[config.mk]
export PLATFORM = asap7
export DESIGN_NAME = ctrl_fetch_decode
export DESIGN_NICKNAME = d
export VERILOG_FILES = /design/src/rtl/ctrl_fetch_decode.sv
export SDC_FILE = /design/constraint.sdc
export NUM_CORES = 1
export LEC_CHECK = 0
export ABC_AREA = 1
export BUFFER_PORTS_ARGS = -buffer_cell BUFx2_ASAP7_75t_R
export CORE_MARGIN = 1.5
export CORE_UTILIZATION = 55
export CORNER = TC
export CTS_CLUSTER_DIAMETER = 8
export DETAILED_ROUTE_END_ITERATION = 8
export PLACE_DENSITY_LB_ADDON = 0.15
export SLEW_MARGIN = 0
export SYNTH_ARGS = -nofsm -noshare
export SYNTH_HDL_FRONTEND = slang
export SYNTH_SLANG_ARGS = --single-unit
[constraint.sdc]
# times in ps, capacitances in fF
create_clock -name CLOCK_50 -period 620 [get_ports CLOCK_50]
set_clock_uncertainty 15 [all_clocks]
set_input_delay 62 -clock CLOCK_50 [delete_from_list [all_inputs] [get_ports CLOCK_50]]
set_output_delay 62 -clock CLOCK_50 [all_outputs]
set_load 0.5 [all_outputs]
[src/rtl/ctrl_fetch_decode.sv]
// Multi-cycle fetch/decode/sequencing controller feeding the register file.
// One instruction at a time walks FETCH -> DECODE -> EXECUTE -> [MEM] -> WB.
module ctrl_fetch_decode #(
    parameter int PC_WIDTH   = 5,
    parameter int IMEM_DEPTH = 16,
    parameter int DATA_WIDTH = 32
) (
    input  logic                  CLOCK_50,
    input  logic                  RESET_N,
    output logic [PC_WIDTH-1:0]   IMEM_addr,
    input  logic [DATA_WIDTH-1:0] IMEM_data,
    input  logic [PC_WIDTH-1:0]   BRANCH_target,
    output logic [3:0]            IR_ARn,
    output logic [3:0]            IR_ARs,
    output logic [3:0]            IR_ARm,
    output logic [11:0]           IR_imm,
    output logic [3:0]            mux_ARd_or_15,
    output logic                  CNTRL_write_en_ARd,
    output logic [PC_WIDTH-1:0]   PC_next,
    output logic [2:0]            CNTRL_alu_op,
    output logic                  CNTRL_sel_DMEM,
    output logic                  CNTRL_DMEM_we,
    output logic                  halted
);

    typedef enum logic [2:0] {
        S_FETCH   = 3'd0,
        S_DECODE  = 3'd1,
        S_EXECUTE = 3'd2,
        S_MEM     = 3'd3,
        S_WB      = 3'd4,
        S_HALTED  = 3'd5
    } state_t;

    localparam logic [PC_WIDTH-1:0] PC_LAST = PC_WIDTH'(IMEM_DEPTH - 1);

    state_t                state_q, state_d;
    logic [PC_WIDTH-1:0]   pc_q, pc_d;
    logic [DATA_WIDTH-1:0] ir_q, ir_d;

    logic [3:0]            opcode;
    logic                  op_alu, op_ldr, op_str, op_branch, op_halt;
    logic [PC_WIDTH-1:0]   pc_inc, pc_branch;

    assign opcode    = ir_q[31:28];
    assign op_alu    = ~opcode[3];
    assign op_ldr    = (opcode == 4'h8);
    assign op_str    = (opcode == 4'h9);
    assign op_branch = (opcode == 4'hA);
    assign op_halt   = (opcode == 4'hF);

    // PC wraps inside the ROM; out-of-range branch bits are masked away.
    assign pc_inc    = (pc_q == PC_LAST) ? '0 : pc_q + PC_WIDTH'(1);
    assign pc_branch = BRANCH_target & PC_LAST;

    assign IMEM_addr    = pc_q;
    assign PC_next      = pc_q;
    assign IR_ARn       = ir_q[23:20];
    assign IR_ARs       = ir_q[19:16];
    assign IR_ARm       = ir_q[15:12];
    assign IR_imm       = ir_q[11:0];
    assign CNTRL_alu_op = ir_q[31] ? 3'b000 : ir_q[30:28];
    assign halted       = (state_q == S_HALTED);

    always_ff @(posedge CLOCK_50 or negedge RESET_N) begin
        if (!RESET_N) begin
            state_q <= S_FETCH;
            pc_q    <= '0;
            ir_q    <= '0;
        end else begin
            state_q <= state_d;
            pc_q    <= pc_d;
            ir_q    <= ir_d;
        end
    end

    always_comb begin
        state_d            = state_q;
        pc_d               = pc_q;
        ir_d               = ir_q;
        CNTRL_write_en_ARd = 1'b0;
        CNTRL_DMEM_we      = 1'b0;
        CNTRL_sel_DMEM     = 1'b0;
        mux_ARd_or_15      = ir_q[27:24];

        case (state_q)
            S_FETCH: begin
                ir_d    = IMEM_data;
                state_d = S_DECODE;
            end
            S_DECODE: begin
                state_d = op_halt ? S_HALTED : S_EXECUTE;
            end
            S_EXECUTE: begin
                state_d = (op_ldr || op_str) ? S_MEM : S_WB;
            end
            S_MEM: begin
                CNTRL_DMEM_we  = op_str;
                CNTRL_sel_DMEM = op_ldr;
                state_d        = S_WB;
            end
            S_WB: begin
                // NOP opcodes (0xB-0xE) fall through with the write enable low.
                CNTRL_sel_DMEM     = op_ldr;
                CNTRL_write_en_ARd = op_alu || op_ldr || op_branch;
                if (op_branch) begin
                    mux_ARd_or_15 = 4'd15;
                    pc_d          = pc_branch;
                end else begin
                    pc_d = pc_inc;
                end
                state_d = S_FETCH;
            end
            S_HALTED: begin
                state_d = S_HALTED;
            end
            default: begin
                state_d = S_FETCH;
            end
        endcase
    end

endmodule

* Word-level counts from Yosys, hierarchy flattened *
Index checks and enable logic that the tools add are counted.

cells by class
  add/sub/neg operators = 1
  equality and inequality tests = 10
  muxes and demuxes = 11
  bitwise operators = 1
  reductions and logical operators = 5

operators by type and width
  kind                                            number
  == test 4 bit (second input constant)           4
  one-hot mux 3 bit (5 select lines)              1
  2-to-1 mux 5 bit                                2
  2-to-1 mux 3 bit                                3
  2-to-1 mux 4 bit                                2
  == test 3 x 2 -> 1 bit (second input constant)  2
  == test 3 bit (second input constant)           2
  adder 5 x 1 -> 5 bit (second input constant)    1
  == test 5 x 4 -> 1 bit (second input constant)  1
  == test 3 x 1 -> 1 bit (second input constant)  1
  logical NOT 3 bit                               1
  logical OR 1 bit                                3
  2-to-1 mux 1 bit                                3
  OR reduction 2 bit                              1
  inverter 1 bit                                  1

word-level totals
  bits in registers = 40
  input port bits = 39
  output and inout bits = 45
  logic and storage cells = 31

* Logic depth before layout (Yosys ltp) *
Gate-level depths: netlist of the first run.

  word-level depth = 4
  gate-level depth with buffers = 7
  gate-level depth less buffers = 6

* Worst setup path after synthesis of the first run *
No wires, ideal clock.

  path kind = reg-to-output
  start point = reg ir_q[31]
  end point = out mux_ARd_or_15[0]
  arrival time = 179.3 ps
  data required time = 543.0 ps
  slack = 363.7 ps
  stages on the path, launching flop included = 6
  path buffers = 0
  cell sequence = DFFASRHQNx1 -> INVx3 -> NAND2x2 -> NOR2x2 -> NAND2x2 -> NAND2x1

on the way
  word-level cells in the longest chain between the ends = 3

RTL lines
  what                    line  source
  start, declared         39    logic [DATA_WIDTH-1:0] ir_q, ir_d;
  start signal, assigned  73    ir_q <= ir_d;
  == test 4 bit           49    assign op_branch = (opcode == 4'hA);
  2-to-1 mux 4 bit        106   if (op_branch) begin
  2-to-1 mux 4 bit        86    case (state_q)
  end, declared           17    output logic [3:0] mux_ARd_or_15,

Every way passes these cells.

* Worst setup path in the final report of the first run *
  start point = reg state_q[2]
  end point = out mux_ARd_or_15[3]

on the way
  word-level cells in the longest chain between the ends = 2

RTL lines
  what                    line  source
  start, declared         37    state_t state_q, state_d;
  start signal, assigned  71    state_q <= state_d;
  == test 3 bit           86
  2-to-1 mux 4 bit        86

Every way passes these cells.

==> results by group, run 1 <==
Outcome
  • Outcome: completed

Min path
  • Worst Hold End: ir_q[9]$_DFFE_PN0P_
  • Hold Startpoint: IMEM_data[9]
  • Min-Delay Path Class: input pin to flop
  • Hold path cells: 2

Synthesis
  • FF+latch count, synth: 40
  • Adder-cell share of the synthesized area: 0
  • Mapped Cells: 237
  • Sequential area share after synthesis: 0.4810
  • Ys Warns: 1
  • Compound-Gate Fraction of Synth Area: 0.1397
  • Area contributors post-synth: DFFASRHQNx1 48%, NOR2x1 11%, AO21x1 9.7%
  • Synth unique cells: 26
  • XOR/XNOR Fraction of Synth Area: 0
  • Largest family of logic cells by synthesized area: simple AND/OR/NAND/NOR gates
  • Synth Area per Inst: about 0.13 um^2
  • Post-synthesis simple-gate area fraction: 0.2229
  • Area leader, netlist: DFFASRHQNx1
  • Post-synth top area share: 0.4810
  • Area of the mapped netlist: ~32 um^2

Floorplan
  • # rows: 27
  • IO Count: 84
  • Die Y: 10.57 um
  • Initial Utilization: 0.5761
  • Core area: 54.72 um^2
  • DIE AREA: 111.7 um^2
  • DIE WIDTH: 10.57 um

Power and ir drop
  • Switching part of the total power: 0.4027
  • P_leak: 23.85 nW
  • Pwr/cell area: 10,800 nW/um^2
  • Combinational power share: 0.503
  • Int Pwr: 0.0002494 W
  • Peak supply drop: 3.172 mV
  • Seq pwr share: 0.394
  • Psw: 0.0001682 W
  • Power share of the clock group: 0.103

STA
  • Final min period: around 380 ps
  • Worst Tran Pin Value: roughly 190 ps
  • Final Max Slew Viols: 0
  • Highest clock rate: between 2 and 3 GHz
  • Final Setup Violations: 0
  • Unrepaired setup endpoints after global routing: false
  • Setup TNS: 0 ps
  • Final Hold Vio Count: 0
  • Worst slew margin: 0.4170
  • Tcrit/Tclk final: 0.6071

Worst setup path
  • Crit path largest cell delay: ~96 ps
  • Critical Path Slowest Stage Cell: DFFASRHQNx1
  • Critical-path cell list: INVx2, AND3x1, NAND2x2, NAND2x1, BUFx2
  • Worst Setup Path Type: flop to output port
  • Crit path from: state_q[2]$_DFF_PN0_
  • Setup slack, reg-to-reg: 332 ps
  • Max Fanout on Critical Path: 7
  • Worst Path Arrival: ~300 ps
  • Critical R2R Launch: state_q[2]$_DFF_PN0_
  • Crit end category: output port
  • Required time of the critical path: 543 ps
  • Worst reg2reg path depth: 4
  • Setup crit start kind: flop
  • Buf+Inv Stages, Crit Path: 2
  • Top delay family on crit path: simple AND/OR/NAND/NOR gates
  • Critical R2R Capture: state_q[0]$_DFF_PN0_

Drt
  • Vias: 2,144
  • DR iter-0 viols: 67
  • Final WL: roughly 600 um
  • Mean number of vias per cell: 5.554
  • WL per Instance: 1.513 um
  • Final ANT Viol Nets: 0
  • First-pass DRT Iterations: 2
  • Post-route DRC: 0

Clock tree
  • Reg clk slew, reported paths: 40 ps
  • H-tree depth: 2
  • CTS resizes: 0
  • CTS Buf Count: 5
  • TritonCTS clock tree: built
  • CTS root buf: BUFx2
  • CTS sink count: 40
  • Max clock buf depth: 2
  • Worst skew pair latency: 55 ps

GRT
  • Total grt overflow: 0
  • GR Util All Layers: 0.06616
  • Largest net degree at the start of global routing: 66
  • Global-route wire length before repair: about 950 um
  • Vias in the first global route: 2,048

Place
  • Detailed Place HPWL: 449.1 um
  • Placed cells: 373
  • # port buffers: between 80 and 90
  • Placer Congestion: 0.5176

Finish
  • Layout area overhead: 22.62%
  • Non-Filler Instances: 386
  • Nets: 370
  • # diodes: 0
  • Fraction of layout cells with a size suffix above 1: 0.3313
  • Most common cell after layout, fill and taps aside: BUFx2
  • Commonest non-fill, non-tap cells in the layout: 92 x BUFx2, 41 x NOR2x1, 40 x DFFASRHQNx1, 40 x TIEHIx1

Job
  • Max cap viols: 0
==> timing repair <==
item | in CTS | in global routing
hold buffers | 0 | 5
setup endpoints to repair | 0 | 0
setup buffers | 0 | 0
hold endpoints to repair | 0 | 5
==> cells by family after synthesis <==
family,count (synthesis)
buffers and inverters,76
DFF,40
other,1
AOI/OAI and AO/OA,46
and+or+nand+nor,74
==> worst register-to-register path, delay by kind of cell, from the launching register on <==
kind / cells / stage delay [ps]
AND/OR/NAND/NOR: 2 / 107
flip-flops: 1 / 95
buffers and inverters: 1 / 35
AO/OA/AOI/OAI: 1 / 24
==> Yosys cell counts <==
| cell | instances |
|---|---|
| AOI22x1 | 2 |
| INVx2 | 1 |
| OR2x2 | 1 |
| AND3x4 | 2 |
| OR4x1 | 1 |
| OAI21x1 | 2 |
| BUFx2 | 33 |
| INVx1 | 35 |
| BUFx3 | 1 |
| OAI22x1 | 1 |
| NAND3x1 | 1 |
| OR3x1 | 2 |
| TIEHIx1 | 1 |
| NAND2x2 | 2 |
| AO21x1 | 35 |
| AOI21x1 | 2 |
| NAND2x1 | 16 |
| NOR2x2 | 2 |
| OA211x2 | 2 |
| DFFASRHQNx1 | 40 |
| BUFx6f | 5 |
| AND3x1 | 4 |
| AND2x2 | 2 |
| OA21x2 | 2 |
| INVx3 | 1 |
| NOR2x1 | 41 |
==> power groups by stage <==
stage	logic [W]	registers, W	clock network, W
after floorplan	0.000198	0.000160	0
after global placement	0.000209	0.000166	0
after detailed placement	0.000211	0.000167	0
after CTS	0.000212	0.000165	0.0000432
after global routing	0.000224	0.000168	0.0000453
final	0.000210	0.000164	0.0000428
==> stage by stage <==
step / worst slack [ps] / instance area (um^2) / hold WS (ps) / util / power (W)
after floorplan: 363.7 / 33.23 / 25.84 / - / 0.0003586
after global routing: 229.3 / 38.65 / 0.2528 / 0.7064 / 0.0004375
after global placement: 313.9 / 37.56 / 49.76 / 0.6864 / 0.0003751
after detailed placement: 311.6 / 37.56 / 50.47 / 0.6864 / 0.0003788
final: 243.6 / 38.65 / 4.042 / 0.7064 / 0.0004176
after CTS: 241.9 / 38.29 / 2.659 / 0.6997 / 0.0004201
==> routing by layer <==
layer	wire length [um]	global-route usage	vias to the layer above
M4	77	0.04245	42
M6	0	0	0
M7	0	0	-
M3	253	0.1167	158
M1	-	-	843
M5	43	0.03490	0
M2	211	0.1344	1101
==> worst max path at each step <==
stage                                  end  slack [ps]  depth (start not counted)
after floorplan           mux_ARd_or_15[0]         364                          5
after global placement    mux_ARd_or_15[2]         314                          5
after detailed placement  mux_ARd_or_15[3]         312                          5
after CTS                 mux_ARd_or_15[3]         242                          5
after global routing      mux_ARd_or_15[3]         229                          5
final                     mux_ARd_or_15[3]         244                          5
==> layout make-up <==
class	instances	area, um^2
clock buffer	6	0.5686
clock inverter	2	0.1604
fill	305	16.07
inverter	37	1.662
multi-input combinational	120	11.43
sequential	40	15.16
tap	54	1.575
tie	40	1.750
timing repair buffer	87	6.342
==> flip-flops by register name, indices dropped and copies added, names as in the netlist <==
| signal | count |
|---|---|
| ir_q | 32 |
| IMEM_addr | 5 |
| state_q | 3 |
No activity file was read; power rests on OpenSTA's default activity.
==> run 2: changes to the inputs <==
- CORE_UTILIZATION: 55 -> 46
- clock period: 620 -> 335 ps (I/O delays scaled with it)
==> run 2 against run 1 <==
Sequential cell count is the same; die area rose by 14%; final area grew 15%; combinational power is 110% higher; sequential share of layout area fell by 5.2 points; wire length rose by 14%; hold slack improved by 0.46 ps; utilization is 4.1 points lower; first-iteration DRC count decreased by 81%; total power rose by 95%; critical path type unchanged.
==> results by group, run 2 (same netlist as run 1, synthesis figures left out) <==
STA
  • Setup TNS: 0 ps
  • Final Setup Violations: 0
  • Tcrit/Tclk final: 0.9497
  • Highest clock rate: 3.143 GHz
  • Worst Tran Pin Value: about 180 ps
  • Min Hold Slack: 4.503 ps
  • Final Max Slew Viols: 0
  • Final Hold Vio Count: 0
  • Worst slew margin: 0.4521
  • Unrepaired setup endpoints after global routing: false
  • Final min period: about 320 ps

Clock tree
  • CTS resizes: 0
  • CTS root buf: BUFx2
  • Worst skew pair latency: about 54 ps
  • CTS Buf Count: 5
  • Reg clk slew, reported paths: 37 ps
  • TritonCTS clock tree: built
  • H-tree depth: 2
  • Max clock buf depth: 2
  • CTS sink count: 40

Worst setup path
  • Worst Path Arrival: between 200 and 300 ps
  • Setup crit start kind: flop
  • Crit end category: output port
  • Most frequent CP cell: NAND2x1
  • Critical-path cell list: INVx1, NAND2x1, NOR2x2, NAND2x2, NAND2x1, BUFx2
  • Critical Path Slowest Stage Cell: DFFASRHQNx1
  • Crit path largest cell delay: 78 ps
  • Worst Setup Path Type: flop to output port
  • Required time of the critical path: 287 ps
  • Max Fanout on Critical Path: 8

Finish
  • Layout area overhead: 41.30%
  • Nets: 445
  • Max reg flops: 32
  • Biggest register: ir_q
  • Commonest non-fill, non-tap cells in the layout: 158 x BUFx2, 41 x NOR2x1, 40 x DFFASRHQNx1, 40 x TIEHIx1
  • Register Area: 15.16 um^2
  • Fraction of layout cells with a size suffix above 1: 0.4545
  • Most common cell after layout, fill and taps aside: BUFx2
  • Multi-input logic area: 11.43 um^2
  • # diodes: 0
  • Fill cell count: roughly 400

Drt
  • Max Used Layer: M5
  • WL per Instance: between 1 and 1.5 um
  • Final ANT Viol Nets: 0
  • Vias: 2,416
  • Wl on M2: 240 um
  • M3 wire length: 318 um
  • Final WL: 667 um
  • Mean number of vias per cell: 5.173
  • First-pass DRT Iterations: 3
  • M4 wire len: 62 um
  • DR iter-0 viols: 13
  • Post-route DRC: 0

Power and ir drop
  • P_leak: 29.64 nW
  • Pwr/cell area: 18,290 nW/um^2
  • Peak supply drop: 5.090 mV

Floorplan
  • DIE AREA: 127.2 um^2
  • Die Y: 11.28 um
  • IO Count: 84
  • Initial Utilization: 0.4710
  • # rows: 30
  • Core area: 66.92 um^2
  • DIE WIDTH: 11.28 um

Min path
  • Min-Delay Path Class: input pin to async pin

GRT
  • GR Util All Layers: 0.06545
  • Largest net degree at the start of global routing: between 40 and 50
  • Vias in the first global route: 2,455
  • Global-route wire length before repair: 1070 um
  • Total grt overflow: 0

Place
  • Detailed Place HPWL: 464 um
  • # port buffers: 82
  • Placer Congestion: 0.5218

Outcome
  • Outcome: completed

Job
  • Max cap viols: 0
[run 2: cell type report]
cell class,count,share of cell area
multi-input combinational,120,0.2566
timing repair buffer,162,0.2694
inverter,37,0.03732
clock buffer,7,0.01604
tap,60,0.03928
clock inverter,1,0.001637
sequential,40,0.3404
tie,40,0.03928
[run 2: final timing paths]
check	depth (start not counted)	end	start	slack [ps]
worst max-delay path	6	mux_ARd_or_15[3]	ir_q[29]$_DFFE_PN0P_	17
worst min-delay path	2	ir_q[20]$_DFFE_PN0P_	RESET_N	5
worst max register to register	5	ir_q[9]$_DFFE_PN0P_	state_q[2]$_DFF_PN0_	57
worst min register to register	1	IMEM_addr[0]$_DFFE_PN0P_	IMEM_addr[0]$_DFFE_PN0P_	48
max in group asynchronous	2	ir_q[14]$_DFFE_PN0P_	RESET_N	261
min in group CLOCK_50	4	ir_q[27]$_DFFE_PN0P_	IMEM_data[27]	11
[run 2: metrics by stage]
stage               cell area (um^2)  worst slack, ps  std cells  power (W)  utilization
global route                   44.54            3.693        467  0.0008513       0.6656
global placement               37.97            52.43        381  0.0007035       0.5673
CTS                            44.02            2.374        461  0.0008045       0.6577
finish                         44.54            16.86        467  0.0008147       0.6656
detailed placement             37.97            50.48        381  0.0007078       0.5673
floorplan                      33.23            100.5        276  0.0006637            -
[run 2: per-layer routing]
layer / vias up / GRT usage
M4: 47 / 0.02697
M7: - / 0
M3: 138 / 0.1338
M1: 993 / -
M6: 0 / 0
M2: 1238 / 0.1298
M5: 0 / 0.02922
[run 2: what timing repair did]
action	in CTS	in global routing
hold buffers	71	0
hold endpoints to repair	76	0
setup endpoints to repair	4	4
setup buffers	1	6
pin swaps	0	1
[run 2: power by group]
group / internal [W] / leakage (nW) / switching (W)
logic: 0.000220 / 21.9 / 0.000211
clock network: 0.0000364 / 0.895 / 0.0000466
registers: 0.000238 / 6.86 / 0.0000622
[run 2: critical path, delay by kind of cell, from the launching register on]
| family | cells | cell delay (ps) |
|---|---|---|
| flip-flops | 1 | 78 |
| buffers and inverters | 2 | 43 |
| AND/OR/NAND/NOR | 4 | 93 |
==> run 3: changes to the inputs <==
--- a/config.mk
+++ b/config.mk
@@ -13,4 +13,5 @@
 export CTS_CLUSTER_DIAMETER = 8
 export DETAILED_ROUTE_END_ITERATION = 8
+export GPL_TIMING_DRIVEN = 1
 export PLACE_DENSITY_LB_ADDON = 0.15
 export SLEW_MARGIN = 0
==> constraint.sdc (replaced) <==
# times in ps, capacitances in fF
create_clock -name CLOCK_50 -period 335 [get_ports CLOCK_50]
set_clock_uncertainty 15 [all_clocks]
set_input_delay 67 -clock CLOCK_50 [delete_from_list [all_inputs] [get_ports CLOCK_50]]
set_output_delay 67 -clock CLOCK_50 [all_outputs]
set_load 0.5 [all_outputs]
==> run 3 against run 2 <==
Global-route usage decreased by 0.63 points; register-to-register slack gained 4 ps; sequential power is 3% lower; largest cell class unchanged.
==> results by group, run 3 (same netlist as run 1, synthesis figures left out) <==
Outcome
  • Outcome: completed

Clock tree
  • H-tree depth: 2
  • CTS Buf Count: 5
  • Max clock buf depth: 2
  • Hold-fix buffers, CTS: 0
  • CTS sink count: 40
  • CTS root buf: BUFx2
  • Worst skew pair latency: between 50 and 60 ps
  • Reg clk slew, reported paths: roughly 40 ps
  • TritonCTS clock tree: built

Floorplan
  • DIE WIDTH: around 11 um
  • Core area: 66.92 um^2
  • # rows: 30
  • DIE AREA: 127.2 um^2
  • Initial Utilization: 0.4710
  • Die Y: 11.28 um
  • IO Count: 84

Drt
  • DR iter-0 viols: 73
  • Final WL: 597 um
  • M3 wire length: around 250 um
  • M4 wire len: between 70 and 80 um
  • First-pass DRT Iterations: 2
  • Final ANT Viol Nets: 0
  • Vias: 2,112
  • WL per Instance: 1.496 um
  • Mean number of vias per cell: 5.293
  • Max Used Layer: M5
  • Wl on M2: 224 um
  • Post-route DRC: 0

STA
  • Tcrit/Tclk final: 0.9717
  • Final Max Slew Viols: 0
  • Worst slew margin: 0.4127
  • Final Hold Vio Count: 0
  • Highest clock rate: 3.072 GHz
  • Final min period: between 300 and 400 ps
  • Worst Tran Pin Value: 187.9 ps
  • Setup TNS: 0 ps
  • Final Setup Violations: 0
  • Unrepaired setup endpoints after global routing: true

Place
  • Detailed Place HPWL: between 400 and 500 um
  • # port buffers: 82
  • Placer Congestion: 0.5343

Worst setup path
  • Worst Path Arrival: 244 ps
  • Setup crit start kind: flop
  • Required time of the critical path: 253 ps
  • Worst reg2reg path depth: 5
  • Crit end category: output port
  • Crit path depth: 5
  • Buf+Inv Stages, Crit Path: 2
  • Critical-path cell list: BUFx3, NAND2x1, NOR2x1, OA211x2, BUFx2
  • Max Fanout on Critical Path: 6
  • Worst Setup Path Type: flop to output port
  • Critical Path Slowest Stage Cell: DFFASRHQNx1
  • Top delay family on crit path: flip-flops
  • Crit path largest cell delay: 72 ps

Finish
  • Max reg flops: 32
  • Nets: 377
  • Fraction of layout cells with a size suffix above 1: 0.3481
  • Core Util, Final: 0.5898
  • # diodes: 0
  • Layout area overhead: 25.21%
  • Most common cell after layout, fill and taps aside: BUFx2
  • Biggest register: ir_q
  • Commonest non-fill, non-tap cells in the layout: 89 x BUFx2, 41 x NOR2x1, 40 x DFFASRHQNx1, 40 x TIEHIx1

Power and ir drop
  • Pwr Total: 0.0007894 W
  • P_leak: 24.96 nW
  • Peak supply drop: 3.517 mV
  • Pwr/cell area: 20,000 nW/um^2

GRT
  • Global-route wire length before repair: 961 um
  • Vias in the first global route: approximately 2,100
  • Total grt overflow: 0
  • Largest net degree at the start of global routing: 41
  • GR Util All Layers: 0.05916

Min path
  • Min-Delay Path Class: input pin to flop
  • Hold path cells: 2

Job
  • Max cap viols: 0
-- run 3: final cells by class --
class	instances	area (um^2)
fill	418	27.45
sequential	40	15.16
multi-input combinational	120	11.45
timing repair buffer	94	7.086
tap	60	1.750
tie	40	1.750
inverter	37	1.662
clock buffer	7	0.5103
clock inverter	1	0.1021
-- run 3: repair_timing --
action	4_1_cts	5_1_grt
pin swaps	1	0
gates resized for setup	1	0
setup buffers	5	3
hold endpoints to repair	0	0
setup endpoints to repair	6	5
-- run 3: final timing paths --
path                            slack [ps]                       end                startpoint
worst max register to register          60      ir_q[14]$_DFFE_PN0P_      state_q[0]$_DFF_PN0_
max in group asynchronous              238  IMEM_addr[2]$_DFFE_PN0P_                   RESET_N
worst min register to register          48  IMEM_addr[0]$_DFFE_PN0P_  IMEM_addr[0]$_DFFE_PN0P_
worst max-delay path                     9            CNTRL_sel_DMEM      state_q[2]$_DFF_PN0_
worst min-delay path                     9       ir_q[5]$_DFFE_PN0P_              IMEM_data[5]
min in group asynchronous               16      ir_q[22]$_DFFE_PN0P_                   RESET_N
-- run 3: metal layers --
layer / track usage / vias up
M5: 0.02888 / 0
M4: 0.03597 / 47
M6: 0 / 0
M1: - / 857
M2: 0.1226 / 1077
M7: 0 / -
M3: 0.1058 / 131
-- run 3: worst register-to-register path, delay by kind of cell, from the launching register on --
| kind | cells | stage delay, ps |
|---|---|---|
| AO/OA/AOI/OAI | 1 | 17 |
| buffers and inverters | 2 | 90 |
| AND/OR/NAND/NOR | 2 | 62 |
| flip-flops | 1 | 76 |
-- run 3: per-stage QoR --
stage | cell area [um^2] | setup WS (ps) | hold slack, ps | instances
after floorplan | 33.23 | 73.69 | 30.84 | 276
after global placement | 38.14 | 39.32 | 49.86 | 383
after detailed placement | 38.14 | 37.31 | 50.40 | 383
after CTS | 39.21 | 5.877 | 7.920 | 396
after global routing | 39.47 | -1.768 | 4.908 | 399
final | 39.47 | 9.496 | 9.331 | 399
-- run 3: report_power, final --
part,leakage [nW],switching (W),internal [W]
registers,6.86,0.0000532,0.000238
clock network,0.605,0.0000469,0.0000230
logic,17.5,0.000213,0.000215
